--- src/rtl/gradient_read_arbiter_if.sv ---
// Requester/BRAM-side bus of gradient_read_arbiter: burst read requests, the shared
// BRAM address, raw BRAM data and tagged responses.
interface gradient_read_arbiter_if #(
   parameter int NUM_REQ    = 3,
   parameter int ADDR_WIDTH = 12,
   parameter int BIT_DEPTH  = 8
);
   logic [NUM_REQ-1:0]            req_valid;
   logic [NUM_REQ-1:0]            req_last;
   logic [NUM_REQ*ADDR_WIDTH-1:0] req_addr;
   logic [NUM_REQ-1:0]            req_ready;
   logic [ADDR_WIDTH-1:0]         bram_addr;
   logic signed [BIT_DEPTH-1:0]   x_grad_in;
   logic signed [BIT_DEPTH-1:0]   y_grad_in;
   logic [NUM_REQ-1:0]            rsp_valid;
   logic signed [BIT_DEPTH-1:0]   rsp_x_grad;
   logic signed [BIT_DEPTH-1:0]   rsp_y_grad;
   logic                          busy;

   modport slave (
      input  req_valid, req_last, req_addr, x_grad_in, y_grad_in,
      output req_ready, bram_addr, rsp_valid, rsp_x_grad, rsp_y_grad, busy
   );
   modport master (
      output req_valid, req_last, req_addr, x_grad_in, y_grad_in,
      input  req_ready, bram_addr, rsp_valid, rsp_x_grad, rsp_y_grad, busy
   );
endinterface

--- src/rtl/gradient_read_arbiter.sv ---
// Burst-locked round-robin arbiter sharing one gradient BRAM read port; responses are tagged
// in-order. Define ARB_FIXED_PRIORITY_EN for lowest-index-wins arbitration instead.
module gradient_read_arbiter #(
   parameter int NUM_REQ      = 3,
   parameter int ADDR_WIDTH   = 12,
   parameter int BIT_DEPTH    = 8,
   parameter int READ_LATENCY = 2
) (
   input  logic                    clk,
   input  logic                    rst_in,
   gradient_read_arbiter_if.slave  bus
);
   localparam int IW     = (NUM_REQ > 1) ? $clog2(NUM_REQ) : 1;
   localparam int STAGES = READ_LATENCY;

   typedef enum logic {IDLE, GRANTED} state_t;

   state_t                          state_q, state_d;
   logic [IW-1:0]                   owner_q, owner_d;
   logic [IW-1:0]                   ptr_q, ptr_d;
   logic [ADDR_WIDTH-1:0]           addr_q, addr_d;
   logic [STAGES:0]                 vld_pipe_q, vld_pipe_d;
   logic [STAGES:0][IW-1:0]         idx_pipe_q, idx_pipe_d;
   logic [NUM_REQ-1:0]              rsp_valid_q, rsp_valid_d;
   logic signed [BIT_DEPTH-1:0]     rsp_x_q, rsp_x_d;
   logic signed [BIT_DEPTH-1:0]     rsp_y_q, rsp_y_d;

   logic          accept;
   logic          found;
   logic [IW-1:0] win;
   logic [IW-1:0] owner_nxt;
   int            scan;

   // In the fixed-priority build ptr never leaves 0, so the same scan yields lowest-index-wins.
   always_comb begin
      found = 1'b0;
      win   = '0;
      scan  = 0;
      for (int k = 0; k < NUM_REQ; k++) begin
         scan = int'(ptr_q) + k;
         if (scan >= NUM_REQ) scan = scan - NUM_REQ;
         if (!found && bus.req_valid[scan]) begin
            found = 1'b1;
            win   = IW'(scan);
         end
      end
   end

   assign accept    = (state_q == GRANTED) && bus.req_valid[owner_q];
   assign owner_nxt = (int'(owner_q) == NUM_REQ-1) ? '0 : owner_q + 1'b1;

   always_comb begin
      state_d     = state_q;
      owner_d     = owner_q;
      ptr_d       = ptr_q;
      addr_d      = addr_q;
      vld_pipe_d  = {vld_pipe_q[STAGES-1:0], accept};
      idx_pipe_d  = {idx_pipe_q[STAGES-1:0], owner_q};
      rsp_valid_d = '0;
      rsp_x_d     = rsp_x_q;
      rsp_y_d     = rsp_y_q;
      case (state_q)
         IDLE: if (found) begin
            owner_d = win;
            state_d = GRANTED;
         end
         GRANTED: if (accept) begin
            addr_d = bus.req_addr[int'(owner_q)*ADDR_WIDTH +: ADDR_WIDTH];
            if (bus.req_last[owner_q]) begin
               state_d = IDLE;
`ifdef ARB_FIXED_PRIORITY_EN
               ptr_d = '0;
`else
               ptr_d = owner_nxt;
`endif
            end
         end
      endcase
      // Pipe tail lines up with BRAM data for the beat issued READ_LATENCY+1 cycles earlier.
      if (vld_pipe_q[STAGES]) begin
         rsp_valid_d = NUM_REQ'(1) << idx_pipe_q[STAGES];
         rsp_x_d     = bus.x_grad_in;
         rsp_y_d     = bus.y_grad_in;
      end
   end

   always_ff @(posedge clk or negedge rst_in) begin
      if (!rst_in) begin
         state_q     <= IDLE;
         owner_q     <= '0;
         ptr_q       <= '0;
         addr_q      <= '0;
         vld_pipe_q  <= '0;
         idx_pipe_q  <= '0;
         rsp_valid_q <= '0;
         rsp_x_q     <= '0;
         rsp_y_q     <= '0;
      end else begin
         state_q     <= state_d;
         owner_q     <= owner_d;
         ptr_q       <= ptr_d;
         addr_q      <= addr_d;
         vld_pipe_q  <= vld_pipe_d;
         idx_pipe_q  <= idx_pipe_d;
         rsp_valid_q <= rsp_valid_d;
         rsp_x_q     <= rsp_x_d;
         rsp_y_q     <= rsp_y_d;
      end
   end

   assign bus.req_ready  = (state_q == GRANTED) ? (NUM_REQ'(1) << owner_q) : '0;
   assign bus.bram_addr  = addr_q;
   assign bus.rsp_valid  = rsp_valid_q;
   assign bus.rsp_x_grad = rsp_x_q;
   assign bus.rsp_y_grad = rsp_y_q;
   assign bus.busy       = (state_q == GRANTED) | (|vld_pipe_q);
endmodule

--- src/flat_wrapper.sv ---
// flat-port wrapper written by rule: the top's interface ports become plain ports
module gradient_read_arbiter_flat 
#(
   parameter int NUM_REQ      = 3,
   parameter int ADDR_WIDTH   = 12,
   parameter int BIT_DEPTH    = 8,
   parameter int READ_LATENCY = 2
)
  (clk, rst_in, bus_req_valid, bus_req_last, bus_req_addr, bus_x_grad_in, bus_y_grad_in, bus_req_ready, bus_bram_addr, bus_rsp_valid, bus_rsp_x_grad, bus_rsp_y_grad, bus_busy);
  gradient_read_arbiter_if #(.NUM_REQ(NUM_REQ), .ADDR_WIDTH(ADDR_WIDTH), .BIT_DEPTH(BIT_DEPTH)) bus_i ();
  input  logic clk;
  input  logic rst_in;
  input wire logic [$bits(bus_i.req_valid)-1:0] bus_req_valid;
  input wire logic [$bits(bus_i.req_last)-1:0] bus_req_last;
  input wire logic [$bits(bus_i.req_addr)-1:0] bus_req_addr;
  input wire logic [$bits(bus_i.x_grad_in)-1:0] bus_x_grad_in;
  input wire logic [$bits(bus_i.y_grad_in)-1:0] bus_y_grad_in;
  output wire logic [$bits(bus_i.req_ready)-1:0] bus_req_ready;
  output wire logic [$bits(bus_i.bram_addr)-1:0] bus_bram_addr;
  output wire logic [$bits(bus_i.rsp_valid)-1:0] bus_rsp_valid;
  output wire logic [$bits(bus_i.rsp_x_grad)-1:0] bus_rsp_x_grad;
  output wire logic [$bits(bus_i.rsp_y_grad)-1:0] bus_rsp_y_grad;
  output wire logic [$bits(bus_i.busy)-1:0] bus_busy;
  assign bus_i.req_valid = bus_req_valid;
  assign bus_i.req_last = bus_req_last;
  assign bus_i.req_addr = bus_req_addr;
  assign bus_i.x_grad_in = bus_x_grad_in;
  assign bus_i.y_grad_in = bus_y_grad_in;
  assign bus_req_ready = bus_i.req_ready;
  assign bus_bram_addr = bus_i.bram_addr;
  assign bus_rsp_valid = bus_i.rsp_valid;
  assign bus_rsp_x_grad = bus_i.rsp_x_grad;
  assign bus_rsp_y_grad = bus_i.rsp_y_grad;
  assign bus_busy = bus_i.busy;
  gradient_read_arbiter #(.NUM_REQ(NUM_REQ), .ADDR_WIDTH(ADDR_WIDTH), .BIT_DEPTH(BIT_DEPTH), .READ_LATENCY(READ_LATENCY)) u_core (.clk(clk), .rst_in(rst_in), .bus(bus_i));
endmodule
--- config.mk ---
export PLATFORM = ihp-sg13g2
export DESIGN_NAME = gradient_read_arbiter_flat
export DESIGN_NICKNAME = d
export VERILOG_FILES = /design/src/rtl/gradient_read_arbiter_if.sv /design/src/rtl/gradient_read_arbiter.sv /design/src/flat_wrapper.sv
export SDC_FILE = /design/constraint.sdc
export NUM_CORES = 1
export LEC_CHECK = 0
export BUFFER_PORTS_ARGS = -buffer_cell sg13g2_buf_2
export CORE_MARGIN = 22
export CORE_UTILIZATION = 48
export DETAILED_ROUTE_END_ITERATION = 6
export HOLD_SLACK_MARGIN = 0.1
export PLACE_DENSITY_LB_ADDON = 0.08
export RECOVER_POWER = 50
export SETUP_SLACK_MARGIN = 0.15
export SLEW_MARGIN = 20
export SYNTH_ARGS = -nofsm -noshare
export SYNTH_HDL_FRONTEND = slang
export SYNTH_SLANG_ARGS = --single-unit
--- constraint.sdc ---
create_clock -name clk -period 1.17 [get_ports clk]
set_clock_uncertainty 0.05 [all_clocks]
set_input_delay 0.234 -clock clk [delete_from_list [all_inputs] [get_ports clk]]
set_output_delay 0.234 -clock clk [all_outputs]
set_load 0.1 [all_outputs]
* Word-level counts from Yosys, hierarchy flattened
Cells that the tools add are included.
W data, S select, Z words.
** Cells by class
- Add/subtract/negate cells :: 6
- Multiply operators :: 1
- Order comparisons :: 7
- Equality and inequality tests :: 1
- Shift-type cells :: 3
- Muxes and demuxes :: 29
- Bitwise gates (word level) :: 2
- Reductions and logical operators :: 9
** Operators with widths (count)
- $lt A32 B4 Y1 const B :: 3
- $mux W32 :: 3
- $ge A32 B3 Y1 const B :: 2
- $sub A32 B3 Y32 const B :: 2
- $shiftx A36 B32 Y12 :: 1
- $mux W1 :: 14
- $bmux W1 S2 :: 5
- $mux W2 :: 4
- $mux W3 :: 2
- $shl A1 B2 Y3 const A :: 2
- $mul A2 B2 Y4 const B :: 1
- $reduce_and A2 Y1 :: 2
- $add A2 B1 Y3 const B :: 1
- $add A2 B2 Y3 const B :: 1
- $logic_and A1 B1 Y1 :: 3
- $lt A2 B3 Y1 const B :: 1
- $reduce_and A3 Y1 :: 1
- $reduce_or A3 Y1 :: 1
- $sub A2 B2 Y3 const B :: 1
- $add A2 B1 Y2 const B :: 1
- $eq A2 B2 Y1 const B :: 1
- $ge A2 B2 Y1 const B :: 1
- $logic_not A1 Y1 :: 2
- $pmux W1 S2 :: 1
- other kinds (2) :: 2
** Word-level totals
- Flip-flop bits (word level) :: 45
- Output and inout port bits :: 35
- Logic and storage cells :: 69

* Depth between registers and ports, before layout
Gate-level depths: netlist of run 1.
- Depth in word-level cells :: 14
- Mapped depth :: 6
- Mapped depth without buffers :: 4

* Worst setup path before layout of run 1
Ideal clock, no wire load.
- Path kind :: register -> output
- Start point :: register u_core.owner_q[1]
- End point :: output bus_req_ready[0]
- Arrival time :: 1376 ps
- Required time :: 886 ps
- Slack :: -490 ps
- Cell stages (with the launch flop) :: 4
- Cell sequence :: dfrbpq_1 buf_8 buf_1 nor3_1
** On the way
- Word-level cells in the longest chain between the ends :: 2
** RTL lines
- from (decl) :: RTL line gradient_read_arbiter.sv:19 : logic [IW-1:0] owner_q, owner_d;
- from (signal assigned) :: RTL line gradient_read_arbiter.sv:100 : owner_q <= owner_d;
- $shl A1 B2 Y3 :: RTL line gradient_read_arbiter.sv:111 : assign bus.req_ready = (state_q == GRANTED) ? (NUM_REQ'(1) << owner_q) : '0;
- $mux W3 :: RTL line gradient_read_arbiter.sv:111
- to (decl) :: RTL line flat_wrapper.sv:18 : output wire logic [$bits(bus_i.req_ready)-1:0] bus_req_ready;
No other way between the ends.

* Worst setup path after layout of run 1
- Start point :: register u_core.owner_q[0]
- End point :: output bus_req_ready[1]
The elaborated chain is that of the path after synthesis.

==> impl_metrics.ini, run 1 <==
[sta]
relSlewSlack_pct = 90.9
setup_tns_ns = 0
finalSetupViolations = 0
min_period_ns = 1.11
clock.fmax_mhz = 904
layout_setup_ws_ns = 0.0640
drv_slew = 0
worst_pin_slew_ns = 0.229
fin_crit_sh_pct = 94.5
drv_fanout = 0
hold_viol = 0
rsz0062_at_grt = yes

[critical_path]
cp_data_required_time_ns = 0.89
slowest_stage = dfrbpq_2
max_stage_delay_ns = 0.20
worstSetupEndpoint = bus_req_ready[1]
startpoint = u_core.owner_q[0]
crit_path_max_fanout = 6
cp.arrival_ns = 0.82
reg2reg_slack_ns = 0.09
timing.rr.end = u_core.ptr_q[0]
rr_startpoint = u_core.owner_q[0]
start_kind = flop
critPathKind = flop to primary output
end_kind = primary output
path_cells = buf_8, nor2b_2, and2_2, buf_16
r2r_cells = 6

[place]
routabilityCongestion = 0.564
io_buffers = 94
place_ws_ns = 0.0594
place_area_mm2 = 0.00472
dp.cells = 278
dp_hpwl_um = 6290

[floorplanning]
fp.dieH_um = 131
core_mm2 = 0.00722
ios = 95
dieArea_mm2 = 0.0172
nWellTaps = 0
start_util_pct = 50.6
rows = 22
die_w_um = 131

[global_route]
antenna_found_initial = 0
grt_use_total_pct = 6.37
grt_first_pass_wirelength_um = 11900
grt_pass1_vias = 1727
grt_max_degree = 9
grt_overflow = 0

[cells_and_area]
final_cells = 304
final_cell_mix = 98 x buf_2, 42 x dfrbpq_1, 32 x mux2_1
diodes = 0
final_area_mm2 = 0.00505
fin_util_pct = 69.9
mostFrequentLayoutCell = buf_2
n_fill_cell = 337
drive_above_1_share_pct = 43.1
syn2layout_area_growth_pct = 38.4
fin_nets = 363

[clocking]
insertion_delay_ns = 0.22
cts_buffer_depth = 2
clkSinkCount = 45
clk_pin_slew_worst_paths_ns = 0.04
cts-root-buf = buf_4
htreeDepth = 3
cts_tree = done
numCtsBuffers = 9

[detailed_routing]
drc = 0
antenna_left = 0
wl_um = 7800
num_vias = 1596
routed_via_density = 5.25
firstDrtPassIters = 4
drt_iter0_drc = 59
wl_per_cell_um = 25.6

[synth]
ys_seq_elements = 45
avgSynthCellArea_um2 = 21.4
yosysSeqAreaShare_pct = 60.4
syn_area_mm2 = 0.00365
syn_inst = 171
yosys.cell_types.count = 20
synth-warning-count = 1
syn_nets = 231

[worst_hold_path]
hold_class = flop to flop

[power]
leakagePower_nw = 175
p_comb_share_pct = 51.8
clockPowerShare_pct = 7.4
internal-power_mw = 4.81
power_switching_mw = 3.33
switching_share_pct = 40.9
seq_power_share_pct = 40.8
peakVddDrop_mv = 8.53
powerDensity_mw_per_mm2 = 1610

[run_status]
run_status = completed

[flow_run]
cap_violations = 0
[sequential cells by signal, indices dropped and copies added (netlist names)]
name	cells
u_core.idx_pipe_q	2
u_core.bus.rsp_y_grad	8
u_core.bus.rsp_valid	3
u_core.state_q	1
u_core.bus.bram_addr	12
u_core.vld_pipe_q	3
u_core.ptr_q	2
u_core.bus.rsp_x_grad	8
u_core.idx_pipe_d	4
u_core.owner_q	2
[worst max-delay path: cells and delay by family (launching register included)]
family	cells	cell delay, ns
buf+inv	2	0.17
flops	1	0.20
simple gates	2	0.23
[cell families (layout without fill, tap and decap cells)]
kind of cell           after synthesis  after routing  synth area share [%]
AO/OA/AOI/OAI                       31             31                  7.80
buffers and inverters               17            150                  4.47
AND/OR/NAND/NOR                     45             45                  10.9
flip-flops                          45             45                  60.4
multiplexers                        33             33                  16.4
[per-layer routing]
| metal | GRT usage, % | wire (um) | vias to the layer above |
|---|---|---|---|
| Metal5 | 0 | 0 | - |
| Metal4 | 0 | 91 | 0 |
| Metal3 | 10.1 | 3360 | 15 |
| Metal2 | 16.1 | 4350 | 690 |
| Metal1 | - | - | 891 |
[synthesized netlist by cell type]
cell       n  share of area [%]
nor3_1     5                1.2
nand2_2    1               0.30
o21ai_1   17                4.2
nand4_1    1               0.30
buf_1      5               0.99
a22oi_1    2               0.59
nand2_1   15                3.0
dfrbpq_1  45                 60
or4_1      1               0.40
buf_8      3                1.9
nand3b_1   2               0.70
mux2_2     1               0.55
inv_1      7                1.0
nor2b_1   16                4.0
and3_1     1               0.35
buf_2      2               0.50
a21oi_1   12                3.0
and2_1     2               0.50
nor2_1     1               0.20
mux2_1    32                 16
[power groups by stage]
stage | clock network (mW) | registers (mW) | logic [mW]
global placement | 0 | 3.35 | 3.95
floorplan | 0 | 5.04 | 1.45
CTS | 0.627 | 3.33 | 4.22
detailed placement | 0 | 3.36 | 3.98
finish | 0.604 | 3.32 | 4.22
global route | 0.686 | 3.38 | 4.42
[layout make-up]
type	count	area, um^2	share of cell area [%]
Clock buffer	9	131	2.59
Sequential cell	45	2210	43.7
Inverter	7	39.9	0.790
Multi-Input combinational cell	109	1320	26.2
Timing Repair Buffer	131	1330	26.4
Clock inverter	3	16.3	0.323
[worst min-delay path by stage]
stage / end / startpoint / slack (ns) / cells after the start
after CTS: u_core.bus.rsp_x_grad[7] / bus_x_grad_in[7] / 0.14 / 2
after global placement: u_core.idx_pipe_d[5] / u_core.idx_pipe_d[3] / 0.13 / 0
final: u_core.idx_pipe_q[4] / u_core.idx_pipe_d[4] / 0.15 / 0
after floorplan: u_core.idx_pipe_d[4] / u_core.idx_pipe_d[2] / 0.13 / 0
after global routing: u_core.bus.rsp_x_grad[6] / bus_x_grad_in[6] / 0.13 / 2
after detailed placement: u_core.idx_pipe_q[4] / u_core.idx_pipe_d[4] / 0.13 / 0
[metrics by stage]
stage | total power, mW | hold WS, ns
2_1_floorplan | 6.49 | 0.134
3_3_place_gp | 7.30 | 0.134
3_5_place_dp | 7.33 | 0.134
4_1_cts | 8.18 | 0.139
5_1_grt | 8.49 | 0.126
6_report | 8.14 | 0.146
[timing repair]
item                                    4_1_cts  5_1_grt
setup buffers                                12        2
endpoints found under the setup margin       18       19
resized for setup                            17        5
pin swaps                                     5        0
hold buffers                                  0        0
Power figures use the tool's default switching activity.
==> run 2, diff against run 1 <==
==> constraint.sdc (replaced) <==
create_clock -name clk -period 1.17 [get_ports clk]
set_clock_uncertainty 0.05 [all_clocks]
set_input_delay 0.0585 -clock clk [delete_from_list [all_inputs] [get_ports clk]]
set_output_delay 0.0585 -clock clk [all_outputs]
set_load 0.1 [all_outputs]
==> impl_metrics.ini, run 2 (synthesized netlist as in run 1, its figures left out) <==
[global_route]
antenna_found_initial = 0
grt_use_total_pct = 6.74
grt_first_pass_wirelength_um = 12500
grt_overflow = 0
grt_max_degree = 9
grt_pass1_vias = 1825

[sta]
drv_fanout = 0
hold_viol = 0
setup_tns_ns = 0
relSlewSlack_pct = 82.5
min_period_ns = 1.09
layout_setup_ws_ns = 0.0834
rsz0062_at_grt = yes
fin_crit_sh_pct = 92.9
worst_pin_slew_ns = 0.439
drv_slew = 0
finalSetupViolations = 0
clock.fmax_mhz = 920

[floorplanning]
ios = 95
dieArea_mm2 = 0.0172
die_w_um = 131
core_mm2 = 0.00722
start_util_pct = 50.6
rows = 22
nWellTaps = 0
fp.dieH_um = 131

[critical_path]
critPathKind = flop to flop
r2r_cells = 5
end_kind = flop
start_kind = flop
cp_data_required_time_ns = 1.23
crit_path_max_fanout = 6
timing.rr.end = u_core.ptr_q[1]
cp.arrival_ns = 1.14
reg2reg_slack_ns = 0.08
rr_startpoint = u_core.owner_q[0]

[cells_and_area]
final_cell_mix = 83 x buf_2, 44 x dfrbpq_1, 35 x buf_1
diodes = 0
fin_nets = 388
largest_reg_flops = 12
drive_above_1_share_pct = 32.5
mostFrequentLayoutCell = buf_2
syn2layout_area_growth_pct = 46.3

[detailed_routing]
drc = 0
antenna_left = 0
wl_per_cell_um = 25.9
num_vias = 1734
routed_via_density = 5.27
wl_um = 8520
firstDrtPassIters = 4
drt_iter0_drc = 48

[power]
leakagePower_nw = 161
peakVddDrop_mv = 7.63
powerDensity_mw_per_mm2 = 1490

[clocking]
cts_buffer_depth = 2
htreeDepth = 3
clkSinkCount = 45
numCtsBuffers = 9
clk_pin_slew_worst_paths_ns = 0.04
cts_tree = done
insertion_delay_ns = 0.22
cts-root-buf = buf_4

[flow_run]
cap_violations = 0

[worst_hold_path]
hold_end = u_core.bus.bram_addr[8]
hp-start = bus_req_addr[20]
whs_path_depth = 4
hold_class = input port to flop

[place]
io_buffers = 94
dp_hpwl_um = 6380
routabilityCongestion = 0.570
place_ws_ns = 0.0402

[run_status]
run_status = completed
[run 2: worst max-delay path by stage]
| stage | start | slack, ns | depth (start not counted) | endpoint |
|---|---|---|---|---|
| 2_1_floorplan | u_core.owner_q[0] | 0.14 | 6 | u_core.bus.bram_addr[0] |
| 3_3_place_gp | u_core.owner_q[0] | 0.08 | 6 | u_core.bus.bram_addr[1] |
| 3_5_place_dp | u_core.owner_q[0] | 0.04 | 6 | u_core.bus.bram_addr[4] |
| 4_1_cts | u_core.state_q | 0.12 | 3 | bus_req_ready[2] |
| 5_1_grt | u_core.owner_q[0] | 0.04 | 5 | u_core.ptr_q[1] |
| 6_report | u_core.owner_q[0] | 0.08 | 5 | u_core.ptr_q[1] |
[run 2: layout make-up]
| cell class | instances | area, um^2 |
|---|---|---|
| flip-flops and latches | 45 | 2210 |
| fillers | 323 | 1880 |
| repair buffers | 156 | 1640 |
| multi-input cells | 109 | 1310 |
| clock buffers | 9 | 131 |
| inverters | 7 | 39.9 |
| clock inverters | 3 | 16.3 |
[run 2: critical path, stage by stage, from the launching register on]
cell,delay [ns]
dfrbpq_1,0.22
buf_1,0.09
mux2_1,0.13
a22oi_1,0.08
nand3b_1,0.22
mux2_1,0.18
[run 2: repair_timing]
| action | in CTS | in global routing |
|---|---|---|
| endpoints found under the setup margin | 17 | 17 |
| resized for setup | 13 | 7 |
| pin swaps | 0 | 2 |
| hold endpoints to repair | 33 | 0 |
| setup buffers | 4 | 3 |
| hold buffers | 32 | 0 |
[run 2: where the power goes]
group	switching, mW	internal [mW]
Combinational	2.76	1.26
Clock	0.312	0.290
Sequential	0.243	3.09
Total	3.31	4.63
[run 2: through the flow]
stage	cells	hold slack (ns)	util [%]	instance area, um^2	power [mW]
after global placement	278	0.134	63.5	4580	7.16
after global routing	329	0.123	74.0	5350	8.26
after detailed placement	278	0.134	63.5	4580	7.20
final	329	0.117	74.0	5350	7.94
after floorplan	171	0.106	-	3670	6.41
after CTS	326	0.106	73.9	5340	8.00
[run 2: layer usage]
layer | part of all wire [%] | GRT usage (%) | wire length (um) | up-vias
Metal1 | - | - | - | 939
Metal2 | 57 | 18.1 | 4860 | 764
Metal3 | 40 | 9.87 | 3450 | 31
Metal4 | 2.5 | 0 | 211 | 0
Metal5 | 0 | 0 | 0 | -
==> run 3, diff against run 2 <==
==> constraint.sdc (replaced) <==
create_clock -name clk -period 1.17 [get_ports clk]
set_clock_uncertainty 0.05 [all_clocks]
set_input_delay 0.117 -clock clk [delete_from_list [all_inputs] [get_ports clk]]
set_output_delay 0.117 -clock clk [all_outputs]
set_load 0.1 [all_outputs]
==> impl_metrics.ini, run 3 (synthesized netlist as in run 1, its figures left out) <==
[cells_and_area]
final_cell_mix = 83 x buf_2, 43 x dfrbpq_1, 32 x mux2_1
largest_reg_flops = 12
drive_above_1_share_pct = 35.5
syn2layout_area_growth_pct = 44.5
fin_util_pct = 73.0
diodes = 0
fin_nets = 377
mostFrequentLayoutCell = buf_2
n_fill_cell = 335

[floorplanning]
rows = 22
core_mm2 = 0.00722
die_w_um = 131
ios = 95
fp.dieH_um = 131
nWellTaps = 0
dieArea_mm2 = 0.0172
start_util_pct = 50.6

[clocking]
cts-root-buf = buf_4
cts_tree = done
clk_pin_slew_worst_paths_ns = 0.04
insertion_delay_ns = 0.23
clkSinkCount = 45
numCtsBuffers = 9
cts_buffer_depth = 2
htreeDepth = 3

[critical_path]
cp_data_required_time_ns = 1.00
slowest_stage = dfrbpq_1
critPathKind = flop to primary output
start_kind = flop
max_stage_delay_ns = 0.21
cp.arrival_ns = 0.86
crit_path_max_fanout = 7
end_kind = primary output
path_cells = buf_8, nor2b_2, and2_2, buf_16

[sta]
layout_setup_ws_ns = 0.143
hold_viol = 0
worst_pin_slew_ns = 0.431
fin_crit_sh_pct = 87.8
rsz0062_at_grt = yes
drv_fanout = 0
finalSetupViolations = 0
drv_slew = 0
clock.fmax_mhz = 974
setup_tns_ns = 0
relSlewSlack_pct = 82.8
min_period_ns = 1.03

[global_route]
antenna_found_initial = 0
grt_use_total_pct = 6.85
grt_max_degree = 9
grt_first_pass_wirelength_um = 12700
grt_pass1_vias = 1828
grt_overflow = 0

[place]
io_buffers = 94
dp_hpwl_um = 6440
routabilityCongestion = 0.550
place_ws_ns = 0.0988

[detailed_routing]
num_vias = 1684
firstDrtPassIters = 4
wl_per_cell_um = 26.1
drt_iter0_drc = 72
wl_um = 8290
routed_via_density = 5.30
drc = 0
antenna_left = 0

[power]
leakagePower_nw = 162
peakVddDrop_mv = 11.4
power.total_mw = 8.04
powerDensity_mw_per_mm2 = 1520

[flow_run]
cap_violations = 0

[worst_hold_path]
hold_class = input port to flop

[run_status]
run_status = completed
## run 3: cell count changes in the layout (fill, tap and decap cells not counted), sizes merged
| cell | change |
|---|---|
| buf | -2 |
| dlygate4sd3 | -9 |
## run 3: final timing paths
kind                                       from                  endpoint  slack (ns)  cells past startpoint
hold / removal                 bus_req_valid[1]         u_core.owner_q[1]        0.11                      4
setup / recovery              u_core.owner_q[0]          bus_req_ready[1]        0.14                      4
max in group asynchronous                rst_in  u_core.bus.bram_addr[10]        0.17                      4
setup reg to reg              u_core.owner_q[0]           u_core.ptr_q[0]        0.16                      5
hold reg to reg            u_core.idx_pipe_d[4]      u_core.idx_pipe_q[4]        0.14                      0
min in group asynchronous                rst_in         u_core.owner_q[1]        0.52                      2
## run 3: worst max-delay path, delay by kind of cell (launching register included)
| kind | cells | cell delay, ns |
|---|---|---|
| and+or+nand+nor | 2 | 0.23 |
| DFF | 1 | 0.21 |
| buffers and inverters | 2 | 0.19 |
## run 3: power by group
group          switching [mW]  internal, mW  total, mW
Clock                   0.322         0.290      0.612
Combinational            2.76          1.34       4.10
Sequential              0.234          3.09       3.32
## run 3: area by class of cell
type | instances | area (um^2) | area share (%)
Clock buffer | 9 | 131 | 2.48
Clock inverter | 3 | 16.3 | 0.309
Inverter | 7 | 39.9 | 0.757
Multi-Input combinational cell | 109 | 1310 | 24.9
Sequential cell | 45 | 2210 | 41.8
Timing Repair Buffer | 145 | 1570 | 29.7
## run 3: stage by stage
stage          instances  cell area, um^2  hold WS (ns)
4_1_cts              315             5230         0.101
5_1_grt              318             5280         0.104
3_3_place_gp         279             4600         0.134
3_5_place_dp         279             4600         0.136
6_report             318             5280         0.112
2_1_floorplan        171             3690         0.134
## run 3: repair_timing
| item | 4_1_cts | 5_1_grt |
|---|---|---|
| endpoints found under the hold margin | 26 | 1 |
| setup buffers | 2 | 2 |
| pin swaps | 1 | 4 |
| gates resized for setup | 15 | 12 |
| hold buffers | 22 | 1 |
| setup endpoints to repair | 16 | 19 |
## run 3: layer usage
metal / routed length (um) / share of wire (%) / track usage, % / up-vias
Metal4: 169 / 2.0 / 0.215 / 0
Metal3: 3320 / 40 / 9.98 / 24
Metal2: 4810 / 58 / 18.3 / 740
Metal1: - / - / - / 920
Metal5: 0 / 0 / 0 / -
